--- src/rtl/imem_fetch_unit.sv ---
// Instruction-memory front end for the fetch stage.
//
// Serves if_instr for if_PC out of a 2-entry fetch buffer (E0/E1) and prefetches the
// next sequential word after every hit. A single-outstanding req/ack bus fetches missing
// words, with a watchdog that aborts a request after TIMEOUT unacknowledged cycles.
//
// Ports:
//   clock, reset  - rising-edge clock; synchronous active-high reset
//   if_PC         - fetch address from the fetch stage
//   buf_inv       - one-cycle pulse, invalidates both buffer entries
//   mem_ack       - memory accepts the request; mem_rdata valid in the same cycle
//   mem_rdata     - instruction word from memory
//   mem_req       - registered bus request, held until ack or timeout
//   mem_addr      - registered word address of the request
//   if_instr      - instruction for if_PC (NOP when not a hit)
//   fetch_stall   - high while if_PC is not available
//   bus_err       - one-cycle pulse on a request timeout
//   addr_err      - if_PC is not word aligned
module imem_fetch_unit #(
    parameter int unsigned TIMEOUT = 255,
    parameter int unsigned CNT_W   = 8
) (
    input  logic        clock,
    input  logic        reset,
    input  logic [31:0] if_PC,
    input  logic        buf_inv,
    input  logic        mem_ack,
    input  logic [31:0] mem_rdata,
    output logic        mem_req,
    output logic [31:0] mem_addr,
    output logic [31:0] if_instr,
    output logic        fetch_stall,
    output logic        bus_err,
    output logic        addr_err
);

    typedef enum logic [1:0] {StIdle, StReq, StFill} state_e;

    state_e            state_q, state_d;
    logic [1:0]        valid_q, valid_d;
    logic [1:0][29:0]  tag_q, tag_d;
    logic [1:0][31:0]  data_q, data_d;
    logic              cur_q, cur_d;
    logic              target_q, target_d;
    logic              demand_q, demand_d;
    logic              discard_q, discard_d;
    logic              wr_ok_q, wr_ok_d;
    logic [31:0]       fill_data_q, fill_data_d;
    logic [CNT_W-1:0]  cnt_q, cnt_d;
    logic              mem_req_q, mem_req_d;
    logic [31:0]       mem_addr_q, mem_addr_d;
    logic              bus_err_q, bus_err_d;

    logic [29:0] pc_tag;
    logic [1:0]  match;
    logic        hit;
    logic        hit_idx;
    logic        other_idx;
    logic [29:0] next_tag;
    logic        pf_have;
    logic        timeout_hit;

    assign pc_tag      = if_PC[31:2];
    assign addr_err    = |if_PC[1:0];
    assign match[0]    = valid_q[0] && (tag_q[0] == pc_tag);
    assign match[1]    = valid_q[1] && (tag_q[1] == pc_tag);
    assign hit         = !addr_err && (|match);
    assign hit_idx     = ~match[0];  // E0 wins when both match
    assign other_idx   = ~hit_idx;
    assign if_instr    = hit ? data_q[hit_idx] : 32'h0000_0000;
    assign fetch_stall = !hit && !addr_err;
    assign next_tag    = tag_q[hit_idx] + 30'd1;  // wraps modulo 2^30
    assign pf_have     = valid_q[other_idx] && (tag_q[other_idx] == next_tag);
    assign timeout_hit = (TIMEOUT != 0) && (cnt_q == CNT_W'(TIMEOUT));

    assign mem_req  = mem_req_q;
    assign mem_addr = mem_addr_q;
    assign bus_err  = bus_err_q;

    always_comb begin
        state_d     = state_q;
        valid_d     = valid_q;
        tag_d       = tag_q;
        data_d      = data_q;
        cur_d       = cur_q;
        target_d    = target_q;
        demand_d    = demand_q;
        discard_d   = discard_q;
        wr_ok_d     = wr_ok_q;
        fill_data_d = fill_data_q;
        cnt_d       = cnt_q;
        mem_req_d   = mem_req_q;
        mem_addr_d  = mem_addr_q;
        bus_err_d   = 1'b0;

        unique case (state_q)
            StIdle: begin
                if (fetch_stall) begin
                    mem_req_d  = 1'b1;
                    mem_addr_d = {pc_tag, 2'b00};
                    target_d   = ~cur_q;
                    demand_d   = 1'b1;
                    discard_d  = 1'b0;
                    cnt_d      = '0;
                    state_d    = StReq;
                end else if (hit) begin
                    cur_d = hit_idx;
                    if (!pf_have) begin
                        mem_req_d  = 1'b1;
                        mem_addr_d = {next_tag, 2'b00};
                        target_d   = other_idx;
                        demand_d   = 1'b0;
                        discard_d  = 1'b0;
                        cnt_d      = '0;
                        state_d    = StReq;
                    end
                end
            end
            StReq: begin
                if (mem_ack) begin
                    mem_req_d   = 1'b0;
                    fill_data_d = mem_rdata;
                    // Data fetched across an invalidation is stale; drop it.
                    wr_ok_d     = !(buf_inv || discard_q);
                    state_d     = StFill;
                end else if (timeout_hit) begin
                    mem_req_d = 1'b0;
                    bus_err_d = 1'b1;
                    state_d   = StIdle;
                end else begin
                    cnt_d = cnt_q + CNT_W'(1);
                    if (buf_inv) begin
                        discard_d = 1'b1;
                    end
                end
            end
            StFill: begin
                // The entry becomes visible on leaving FILL, so a hit first appears in IDLE.
                if (wr_ok_q && !buf_inv) begin
                    valid_d[target_q] = 1'b1;
                    tag_d[target_q]   = mem_addr_q[31:2];
                    data_d[target_q]  = fill_data_q;
                    if (demand_q) begin
                        cur_d = target_q;
                    end
                end
                state_d = StIdle;
            end
            default: state_d = StIdle;
        endcase

        if (buf_inv) begin
            valid_d = 2'b00;
        end
    end

    always_ff @(posedge clock) begin
        if (reset) begin
            state_q     <= StIdle;
            valid_q     <= 2'b00;
            tag_q       <= '0;
            data_q      <= '0;
            cur_q       <= 1'b0;
            target_q    <= 1'b0;
            demand_q    <= 1'b0;
            discard_q   <= 1'b0;
            wr_ok_q     <= 1'b0;
            fill_data_q <= '0;
            cnt_q       <= '0;
            mem_req_q   <= 1'b0;
            mem_addr_q  <= '0;
            bus_err_q   <= 1'b0;
        end else begin
            state_q     <= state_d;
            valid_q     <= valid_d;
            tag_q       <= tag_d;
            data_q      <= data_d;
            cur_q       <= cur_d;
            target_q    <= target_d;
            demand_q    <= demand_d;
            discard_q   <= discard_d;
            wr_ok_q     <= wr_ok_d;
            fill_data_q <= fill_data_d;
            cnt_q       <= cnt_d;
            mem_req_q   <= mem_req_d;
            mem_addr_q  <= mem_addr_d;
            bus_err_q   <= bus_err_d;
        end
    end

endmodule

--- config.mk ---
export PLATFORM = asap7
export DESIGN_NAME = imem_fetch_unit
export DESIGN_NICKNAME = d
export VERILOG_FILES = /design/src/rtl/imem_fetch_unit.sv
export SDC_FILE = /design/constraint.sdc
export NUM_CORES = 1
export LEC_CHECK = 0
export ABC_AREA = 0
export ABC_CLOCK_PERIOD_IN_PS = 660
export BUFFER_PORTS_ARGS = -buffer_cell BUFx4_ASAP7_75t_R
export CELL_PAD_IN_SITES_DETAIL_PLACEMENT = 1
export CELL_PAD_IN_SITES_GLOBAL_PLACEMENT = 1
export CORE_ASPECT_RATIO = 0.5
export CORE_MARGIN = 1.5
export CORE_UTILIZATION = 44
export CORNER = TC
export CTS_BUF_LIST = BUFx4_ASAP7_75t_R
export DETAILED_ROUTE_END_ITERATION = 8
export PLACE_DENSITY_LB_ADDON = 0.05
export RECOVER_POWER = 100
export SYNTH_ARGS = -nofsm -noshare
export SYNTH_HDL_FRONTEND = slang
export SYNTH_SLANG_ARGS = --single-unit
--- constraint.sdc ---
# times in ps, capacitances in fF
create_clock -name clock -period 660 [get_ports clock]
set_input_delay 132 -clock clock [delete_from_list [all_inputs] [get_ports clock]]
set_output_delay 132 -clock clock [all_outputs]
set_load 1 [all_outputs]
==> results of run 1 <==
[flip-flops by register name, indices dropped and copies added, names as in the netlist]
name	flops
data_q	64
wr_ok_q	1
demand_q	1
mem_req	1
valid_q	2
tag_q	60
state_q	2
mem_addr	30
discard_q	1
cnt_q	8
target_q	1
cur_q	1
fill_data_q	32
bus_err	1
[stage by stage]
| stage | worst slack (ps) | instances |
|---|---|---|
| 2_1_floorplan | -42.7 | 1360 |
| 3_3_place_gp | -82.5 | 1680 |
| 3_5_place_dp | -90.9 | 1680 |
| 4_1_cts | -0.00494 | 1742 |
| 5_1_grt | -18.9 | 1757 |
| 6_report | -9.93 | 1757 |
[metal layers]
metal / track usage [%] / vias up
M7: 0 / -
M6: 0 / 0
M5: 2.13 / 0
M4: 2.91 / 182
M3: 22.3 / 781
M2: 26.3 / 7825
M1: - / 5278
[what timing repair did]
item / in CTS / in global routing
cloned: 1 / 4
resized for setup: 8 / 11
setup buffers: 4 / 12
pin swaps: 11 / 28
endpoints found under the setup margin: 36 / 75
[worst max path at each step]
stage / start / endpoint
6_report: tag_q[15] / mem_addr[9]
3_5_place_dp: if_PC[8] / mem_addr[9]
5_1_grt: tag_q[15] / mem_req
2_1_floorplan: if_PC[24] / mem_req
4_1_cts: tag_q[15] / mem_addr[2]
3_3_place_gp: if_PC[8] / mem_addr[15]
[cells in the final DEF (no fill, tap or decap), drive strengths merged, types with 21 or more instances in the layout]
cell      n
BUF     372
DFFHQN  205
OA211   172
NAND2   140
AO21    101
INV      99
XNOR2    92
AND2     66
OR3      53
AOI211   52
NOR2     52
OA21     41
OR4      31
OR2      27
XOR2     21
[synth_stat cells (9+ instances only)]
| cell type | instances |
|---|---|
| OR2x2 | 27 |
| OA21x2 | 41 |
| NAND2x1 | 140 |
| XOR2x2 | 21 |
| NOR2x1 | 51 |
| AO22x1 | 10 |
| AO21x1 | 101 |
| OR3x1 | 53 |
| AO221x1 | 9 |
| INVx1 | 93 |
| OR4x1 | 31 |
| OAI21x1 | 10 |
| AOI211x1 | 52 |
| AND3x1 | 11 |
| OR5x1 | 15 |
| XNOR2x2 | 84 |
| OA211x2 | 172 |
| BUFx2 | 104 |
| DFFHQNx1 | 205 |
| AND2x2 | 66 |
[cells by family after synthesis]
kind of cell	after synthesis
other	1
flip-flops	205
AND/OR/NAND/NOR	418
AO/OA/AOI/OAI	417
buffers and inverters	205
XOR/XNOR	113
[worst max-delay path, stage by stage, from the launching register on]
cell      delay, ps
DFFHQNx1         61
XNOR2x2          44
OR4x1            38
BUFx3            23
OR4x1            38
BUFx3            25
OR5x1            42
OA21x2           21
OR4x1            46
OR3x1            41
OR3x1            37
XNOR2x2          34
AND5x2           45
AND4x2           51
NOR2x2           31
BUFx4f           40
OA211x2          34
[power breakdown]
part / switching (uW) / internal (uW) / total [uW]
Combinational: 42.1 / 44.3 / 86.6
Clock: 141 / 140 / 281
Sequential: 3.11 / 377 / 380
[area by class of cell]
cell class,count,area [um^2]
repair buffers,321,31.0
multi-input cells,948,106
tie cells,2,0.0875
fillers,2709,188
clock buffers,51,5.21
well taps,131,3.82
clock inverters,6,0.452
inverters,93,4.10
flip-flops and latches,205,59.8
==> flow_summary.yaml, run 1 <==
synthesis:
  avgSynthCellArea_um2: 0.131
  synth_warnings: 1
  yosys.area_share.xor_xnor_pct: 10.2
  synth_ff_type: "DFFHQNx1"
  synth.top_cell.area_share_pct: 33.5
  synth_fa_ha_area_share_pct: 0
  yosysUniqueCellTypes: 39
  yosysSeqAreaShare_pct: 33.5
  syn_area_um2: 178
  postSynthCellCount: 1359
  synth_comb_area_leader: "compound AO/OA/AOI/OAI gates"
  yosys.area.top_type: "DFFHQNx1"
  synth-compound-area-share_pct: 27.6
  synthTopCellsByArea: "DFFHQNx1 34%, OA211x2 11%, XNOR2x2 7.6%, NAND2x1 6.9%, AOI211x1 5.1%"
  ys_ff_latch: 205
  synth_async_sr_flop_share_pct: 0
  synth_simple_gate_area_share_pct: 21.6
worst_setup_path:
  r2r.worst_path.cells: 16
  required_ps: 747
  arrival_ps: 757
  critical_path_class: "reg2reg"
  r2r-start: "tag_q[15]"
  crit_path_end_kind: "flop"
  timing.critical_path.fanout_max: 6
  r2r_end: "mem_addr[9]"
  rrSetupSlack_ps: -10
  critical_path.startpoint_type: "flop"
grt:
  grt_pass1_wl_mm: 7.65
  grt_usage_pct: 11.1
  overflow: 0
  grt_pass1_vias: 13186
  grt_max_degree: 105
timing:
  fin_crit_sh_pct: 102
  setup-violations-final: 20
  tightestPinTransition_ps: 250
  fin_crit_ps: 670
  max_slew_margin_pct: 21.8
  fin_skew_ps: 12.6
  finalHoldViolCount: 0
  fin_tns_setup_ps: -85.1
  slew_violations: 0
  whs_ps: 63.1
  setup_ws_ps: -9.93
  max_freq_mhz: 1490
  rsz0062_at_grt: "yes"
clock_network:
  hold_buffers: 0
  cts_tree: "done"
  clk_pin_slew_ps: 23
  clk_path_buf_depth: 3
  numCtsBuffers: 36
  cts-htree-levels: 2
  clk_latency_ps: 101
  root_buffer: "BUFx4"
  cts.sinks: 205
route:
  m2Wirelength_mm: 2.08
  wl_m4_um: 440
  post-route-drc-count: 0
  drtIter0Drc: 353
  routed_via_density: 8.01
  dr.max_layer_used: "M5"
  post_drt_wl_per_cell_um: 2.93
  vias: 14066
  wl_mm: 5.15
  ant_nets: 0
  wl_m3_mm: 2.48
  dr.pass1.iters: 6
job:
  drv_cap: 0
cells_and_area:
  nNetsFinal: 1675
  final_area_um2: 211
  syn2layout_area_growth_pct: 18.3
  drive_gt1_share_pct: 49.3
  diodes: 0
  final_core_util_pct: 52.8
pwr:
  power_density_nw_per_um2: 3550
  power_leakage_uw: 0.229
  total_power_uw: 748
  peakVddDrop_mv: 1.04
die:
  die-width_um: 31.5
  die-area_um2: 542
  die_y_um: 17.2
  top_level_ports: 136
  core_area_um2: 399
  initial_core_util_pct: 44.7
  row_count: 52
placed_design:
  placed_area_um2: 203
  port-buffer-count: 133
  dp_hpwl_mm: 3.65
  gp_congestion: 0.608
status:
  violations: "negative setup slack"
  status: "finished with violations"
min_path:
  min_from: "valid_q[1]"
  worst_hold_path_type: "reg2reg"
  min_path_cells: 1
  hold-path-endpoint: "valid_q[1]"
Power figures use the tool's default switching activity.
==> run 2, diff against run 1 <==
Settings changed: CAP_MARGIN from default to 10, REMOVE_ABC_BUFFERS from default to 1.
==> flow_summary.yaml, run 2 (synthesis gave the netlist of run 1 again) <==
clock_network:
  clk_path_buf_depth: 3
  numCtsBuffers: 36
  clk_pin_slew_ps: 19
  cts.sinks: 205
  cts-htree-levels: 2
  hold_buffers: 0
  root_buffer: "BUFx4"
  cts_tree: "done"
  clk_latency_ps: 100
route:
  wl_m3_mm: 2.49
  dr.max_layer_used: "M5"
  drtIter0Drc: 288
  ant_nets: 0
  vias: 14339
  wl_mm: 5.28
  post_drt_wl_per_cell_um: 3.02
  post-route-drc-count: 0
  dr.pass1.iters: 5
  m2Wirelength_mm: 2.08
  wl_m4_um: 544
  routed_via_density: 8.19
worst_setup_path:
  rrSetupSlack_ps: -16
  critical_path_class: "reg2reg"
  worstPathCellList: "XNOR2x2, BUFx3, OR4x1, OR4x1, BUFx3, OR5x1, OA21x2, OR4x1, OR3x1, BUFx3, OR3x1, OAI21x1, AND5x1, AND4x2, NOR2x2, BUFx6f, BUFx12f, OA221x2"
  r2r.worst_path.cells: 18
  max_stage_delay_ps: 64
  r2r-start: "tag_q[7]"
  arrival_ps: 764
  r2r_end: "mem_req"
  timing.critical_path.fanout_max: 9
  required_ps: 748
  crit_slowest_cell: "DFFHQNx1"
  crit_path_end_kind: "flop"
  critical_path.startpoint_type: "flop"
die:
  core_area_um2: 399
  die-width_um: 31.5
  initial_core_util_pct: 44.7
  die-area_um2: 542
  row_count: 52
  die_y_um: 17.2
  top_level_ports: 136
placed_design:
  gp_congestion: 0.655
  dp_hpwl_mm: 3.69
  pre_cts_slack_ps: -93.3
  port-buffer-count: 133
cells_and_area:
  diodes: 0
  top_regs: "data_q x64, tag_q x60, fill_data_q x32"
  drive_gt1_share_pct: 48.9
  largest_reg_flops: 64
  multi_input_area_um2: 106
  nNetsFinal: 1675
  fillers: 2724
  final_common_cell: "DFFHQNx1"
  top_register: "data_q"
  syn2layout_area_growth_pct: 18.9
  seq_area_um2: 59.8
  mostFrequentLayoutCells: "205 x DFFHQNx1, 172 x OA211x2, 158 x BUFx3"
  final_core_util_pct: 53.1
grt:
  grt_pass1_wl_mm: 7.79
  grt_max_degree: 100
  grt_usage_pct: 11.3
  grt_pass1_vias: 13461
  overflow: 0
timing:
  slew_violations: 159
  setup_ws_ps: -15.5
  setup-violations-final: 50
  max_freq_mhz: 1480
  fin_crit_ps: 676
  fin_skew_ps: 10.1
  rsz0062_at_grt: "yes"
  fin_crit_sh_pct: 102
  max_slew_margin_pct: -41.4
  finalHoldViolCount: 0
  tightestPinTransition_ps: 452
pwr:
  comb_power_share_pct: 12.1
  power_leakage_uw: 0.233
  seq_power_share_pct: 51.8
  p_sw_uw: 183
  p_int_uw: 551
  total_power_uw: 734
  netSwitchingFraction_pct: 24.9
  peakVddDrop_mv: 1.03
  p_clk_share_pct: 36.1
  power_density_nw_per_um2: 3470
min_path:
  worst_hold_path_type: "reg2reg"
  min_from: "valid_q[1]"
  hold-path-endpoint: "valid_q[1]"
  min_path_cells: 1
job:
  drv_cap: 0
status:
  violations: "max-slew violations, negative setup slack"
  status: "finished with violations"
[run 2: cell types whose count changed in the layout (fill, tap and decap cells not counted), sizes merged]
cell / change
INV: -3
BUF: -4
[run 2: cell type report]
cell class / count / area share, %
inverters: 93 / 1.92
repair buffers: 321 / 15.5
multi-input cells: 948 / 50.1
well taps: 131 / 1.80
clock buffers: 47 / 2.26
clock inverters: 3 / 0.110
tie cells: 2 / 0.0413
flip-flops and latches: 205 / 28.2
[run 2: routing by layer]
metal | vias to the layer above | track usage, %
M1 | 5273 | -
M2 | 8078 | 26.3
M3 | 814 | 22.5
M4 | 174 | 3.68
M5 | 0 | 2.49
M6 | 0 | 0
M7 | - | 0
[run 2: repair_timing]
action,CTS,global route
pin swaps,14,29
gates resized for setup,26,38
setup buffers,9,5
gates cloned,2,4
setup endpoints to repair,37,76
[run 2: worst max-delay path: cells and delay by family (launching register included)]
kind,cells,cell delay [ps]
flip-flops,1,64
AND/OR/NAND/NOR,9,358
XOR/XNOR,1,42
buffers and inverters,5,127
AO/OA/AOI/OAI,3,67
[run 2: worst max-delay path by stage]
stage | start | slack, ps | end | depth (start not counted)
global route | tag_q[15] | -20 | if_instr[23] | 12
floorplan | if_PC[15] | -314 | mem_req | 13
detailed placement | if_PC[8] | -93 | mem_addr[21] | 16
finish | tag_q[7] | -16 | mem_req | 18
CTS | tag_q[7] | -0.3 | mem_req | 16
global placement | if_PC[8] | -89 | mem_addr[21] | 16
[run 2: per-stage QoR]
stage               setup TNS (ps)  hold slack (ps)  std cells  area (um^2)
floorplan                   -12354             53.7       1248          170
global placement             -4189             56.2       1683          203
detailed placement           -4518             57.7       1683          203
CTS                         -0.302             57.8       1742          210
global route                  -992             62.8       1750          212
finish                        -314             59.7       1750          212
[run 2: power by group through the flow]
stage	Clock [uW]	Combinational (uW)	Sequential (uW)
2_1_floorplan	0	46.3	394
3_3_place_gp	0	85.4	394
3_5_place_dp	0	86.2	394
4_1_cts	267	87.4	381
5_1_grt	283	92.7	380
6_report	265	89.0	381
==> run 3, diff against run 2 <==
Settings changed: ABC_CLOCK_PERIOD_IN_PS 660 to 790, CORE_MARGIN 1.5 to 2, CORE_UTILIZATION 44 to 53.
Clock period 660 ps to 790 ps, I/O delays scaled along.
==> flow_summary.yaml, run 3 (synthesis gave the netlist of run 1 again) <==
timing:
  max_slew_margin_pct: -113
  rsz0062_at_grt: "no"
  fin_crit_sh_pct: 95.5
  max_freq_mhz: 1330
  fin_skew_ps: 10.5
  finalHoldViolCount: 0
  fin_crit_ps: 755
  setup-violations-final: 0
  whs_ps: 62.3
  tightestPinTransition_ps: 683
  setup_ws_ps: 35.5
  slew_violations: 218
worst_setup_path:
  arrival_ps: 833
  required_ps: 868
  max_stage_delay_ps: 71
  crit_slowest_cell: "OR5x1"
  critical_path_class: "in2reg"
  critical_path.startpoint_type: "input pin"
  path_delay_family: "simple AND/OR/NAND/NOR gates"
  crit_path_end_kind: "flop"
  timing.critical_path.fanout_max: 21
  worstPathCellList: "BUFx4, XNOR2x1, OR4x1, OR5x1, OR5x1, OA21x2, OR3x1, BUFx2, OR2x2, NAND3x1, AND4x1, AND5x1, AND4x1, BUFx2, AO221x1, AO32x1"
  cp_num_buf_inv: 3
clock_network:
  root_buffer: "BUFx4"
  clk_pin_slew_ps: 20
  hold_buffers: 0
  cts_tree: "done"
  clk_latency_ps: 99
  post_cts_resized: 0
  cts.sinks: 205
  post-cts-setup-buffers: 0
  clk_path_buf_depth: 3
  numCtsBuffers: 35
  cts-htree-levels: 2
min_path:
  worst_hold_path_type: "reg2reg"
cells_and_area:
  syn2layout_area_growth_pct: 10.1
  top_regs: "data_q x64, tag_q x60, fill_data_q x32"
  diodes: 0
  final_area_um2: 196
  mostFrequentLayoutCells: "205 x DFFHQNx1, 187 x BUFx4, 172 x OA211x2"
  largest_reg_flops: 64
  top_register: "data_q"
  drive_gt1_share_pct: 43.5
  nNetsFinal: 1516
  final_common_cell: "DFFHQNx1"
route:
  routed_via_density: 8.59
  post_drt_wl_per_cell_um: 2.96
  post-route-drc-count: 0
  drtIter0Drc: 357
  dr.pass1.iters: 5
  ant_nets: 0
  vias: 13652
  wl_mm: 4.71
placed_design:
  gp_congestion: 0.655
  dp_hpwl_mm: 3.31
  port-buffer-count: 133
  pre_cts_slack_ps: -11.3
  placed_area_um2: 190
pwr:
  p_clk_share_pct: 38.7
  power_leakage_uw: 0.199
  netSwitchingFraction_pct: 24.4
  p_sw_uw: 153
  power_density_nw_per_um2: 3200
  total_power_uw: 627
  seq_power_share_pct: 50.7
  p_int_uw: 474
  peakVddDrop_mv: 1.17
  comb_power_share_pct: 10.6
grt:
  grt_pass1_vias: 12715
  overflow: 0
  grt_pass1_wl_mm: 7.16
  grt_usage_pct: 10.9
  grt_max_degree: 122
status:
  violations: "max-capacitance violations, max-slew violations"
  status: "finished with violations"
die:
  top_level_ports: 136
  die-area_um2: 508
  die_y_um: 17.0
  core_area_um2: 328
  row_count: 47
  die-width_um: 29.9
  initial_core_util_pct: 54.3
job:
  drv_cap: 1
## run 3: cell type report
type / instances / area (um^2)
Timing Repair Buffer: 163 / 16.8
Fill cell: 2388 / 132
Tap cell: 118 / 3.44
Clock inverter: 6 / 0.452
Clock buffer: 55 / 5.61
Tie cell: 2 / 0.0875
Inverter: 93 / 4.07
Multi-Input combinational cell: 948 / 106
Sequential cell: 205 / 59.8
## run 3: final timing paths
kind	startpoint	endpoint	slack, ps	cells after the start
max	if_PC[15]	cnt_q[3]	35	16
min reg2reg	valid_q[1]	valid_q[1]	62	1
min	valid_q[1]	valid_q[1]	62	1
max reg2reg	tag_q[13]	cnt_q[3]	37	15
## run 3: worst register-to-register path, delay by kind of cell, from the launching register on
family | cells | stage delay (ps)
AND/OR/NAND/NOR | 9 | 423
flip-flops | 1 | 76
XOR/XNOR | 1 | 40
AO/OA/AOI/OAI | 3 | 91
buffers and inverters | 2 | 106
## run 3: metrics by stage
stage	cells	util [%]	TNS (ps)
after global placement	1528	57.9	0
final	1590	59.7	0
after detailed placement	1528	57.9	-130
after CTS	1589	59.7	0
after global routing	1590	59.7	0
after floorplan	1248	-	-7804
## run 3: layer usage
layer / global-route usage (%) / vias to the layer above / routed length (um)
M1: - / 4963 / -
M2: 25.2 / 7638 / 1780
M3: 22.0 / 883 / 2240
M4: 3.45 / 168 / 517
M5: 2.32 / 0 / 172
M6: 0 / 0 / 0
M7: 0 / - / 0
## run 3: power by group through the flow
stage                     combinational, uW  sequential, uW  clock [uW]
after global placement                 65.4             329           0
after floorplan                        38.7             329           0
after CTS                              66.4             318         244
final                                  66.5             318         243
after detailed placement               66.1             329           0
after global routing                   69.3             317         256
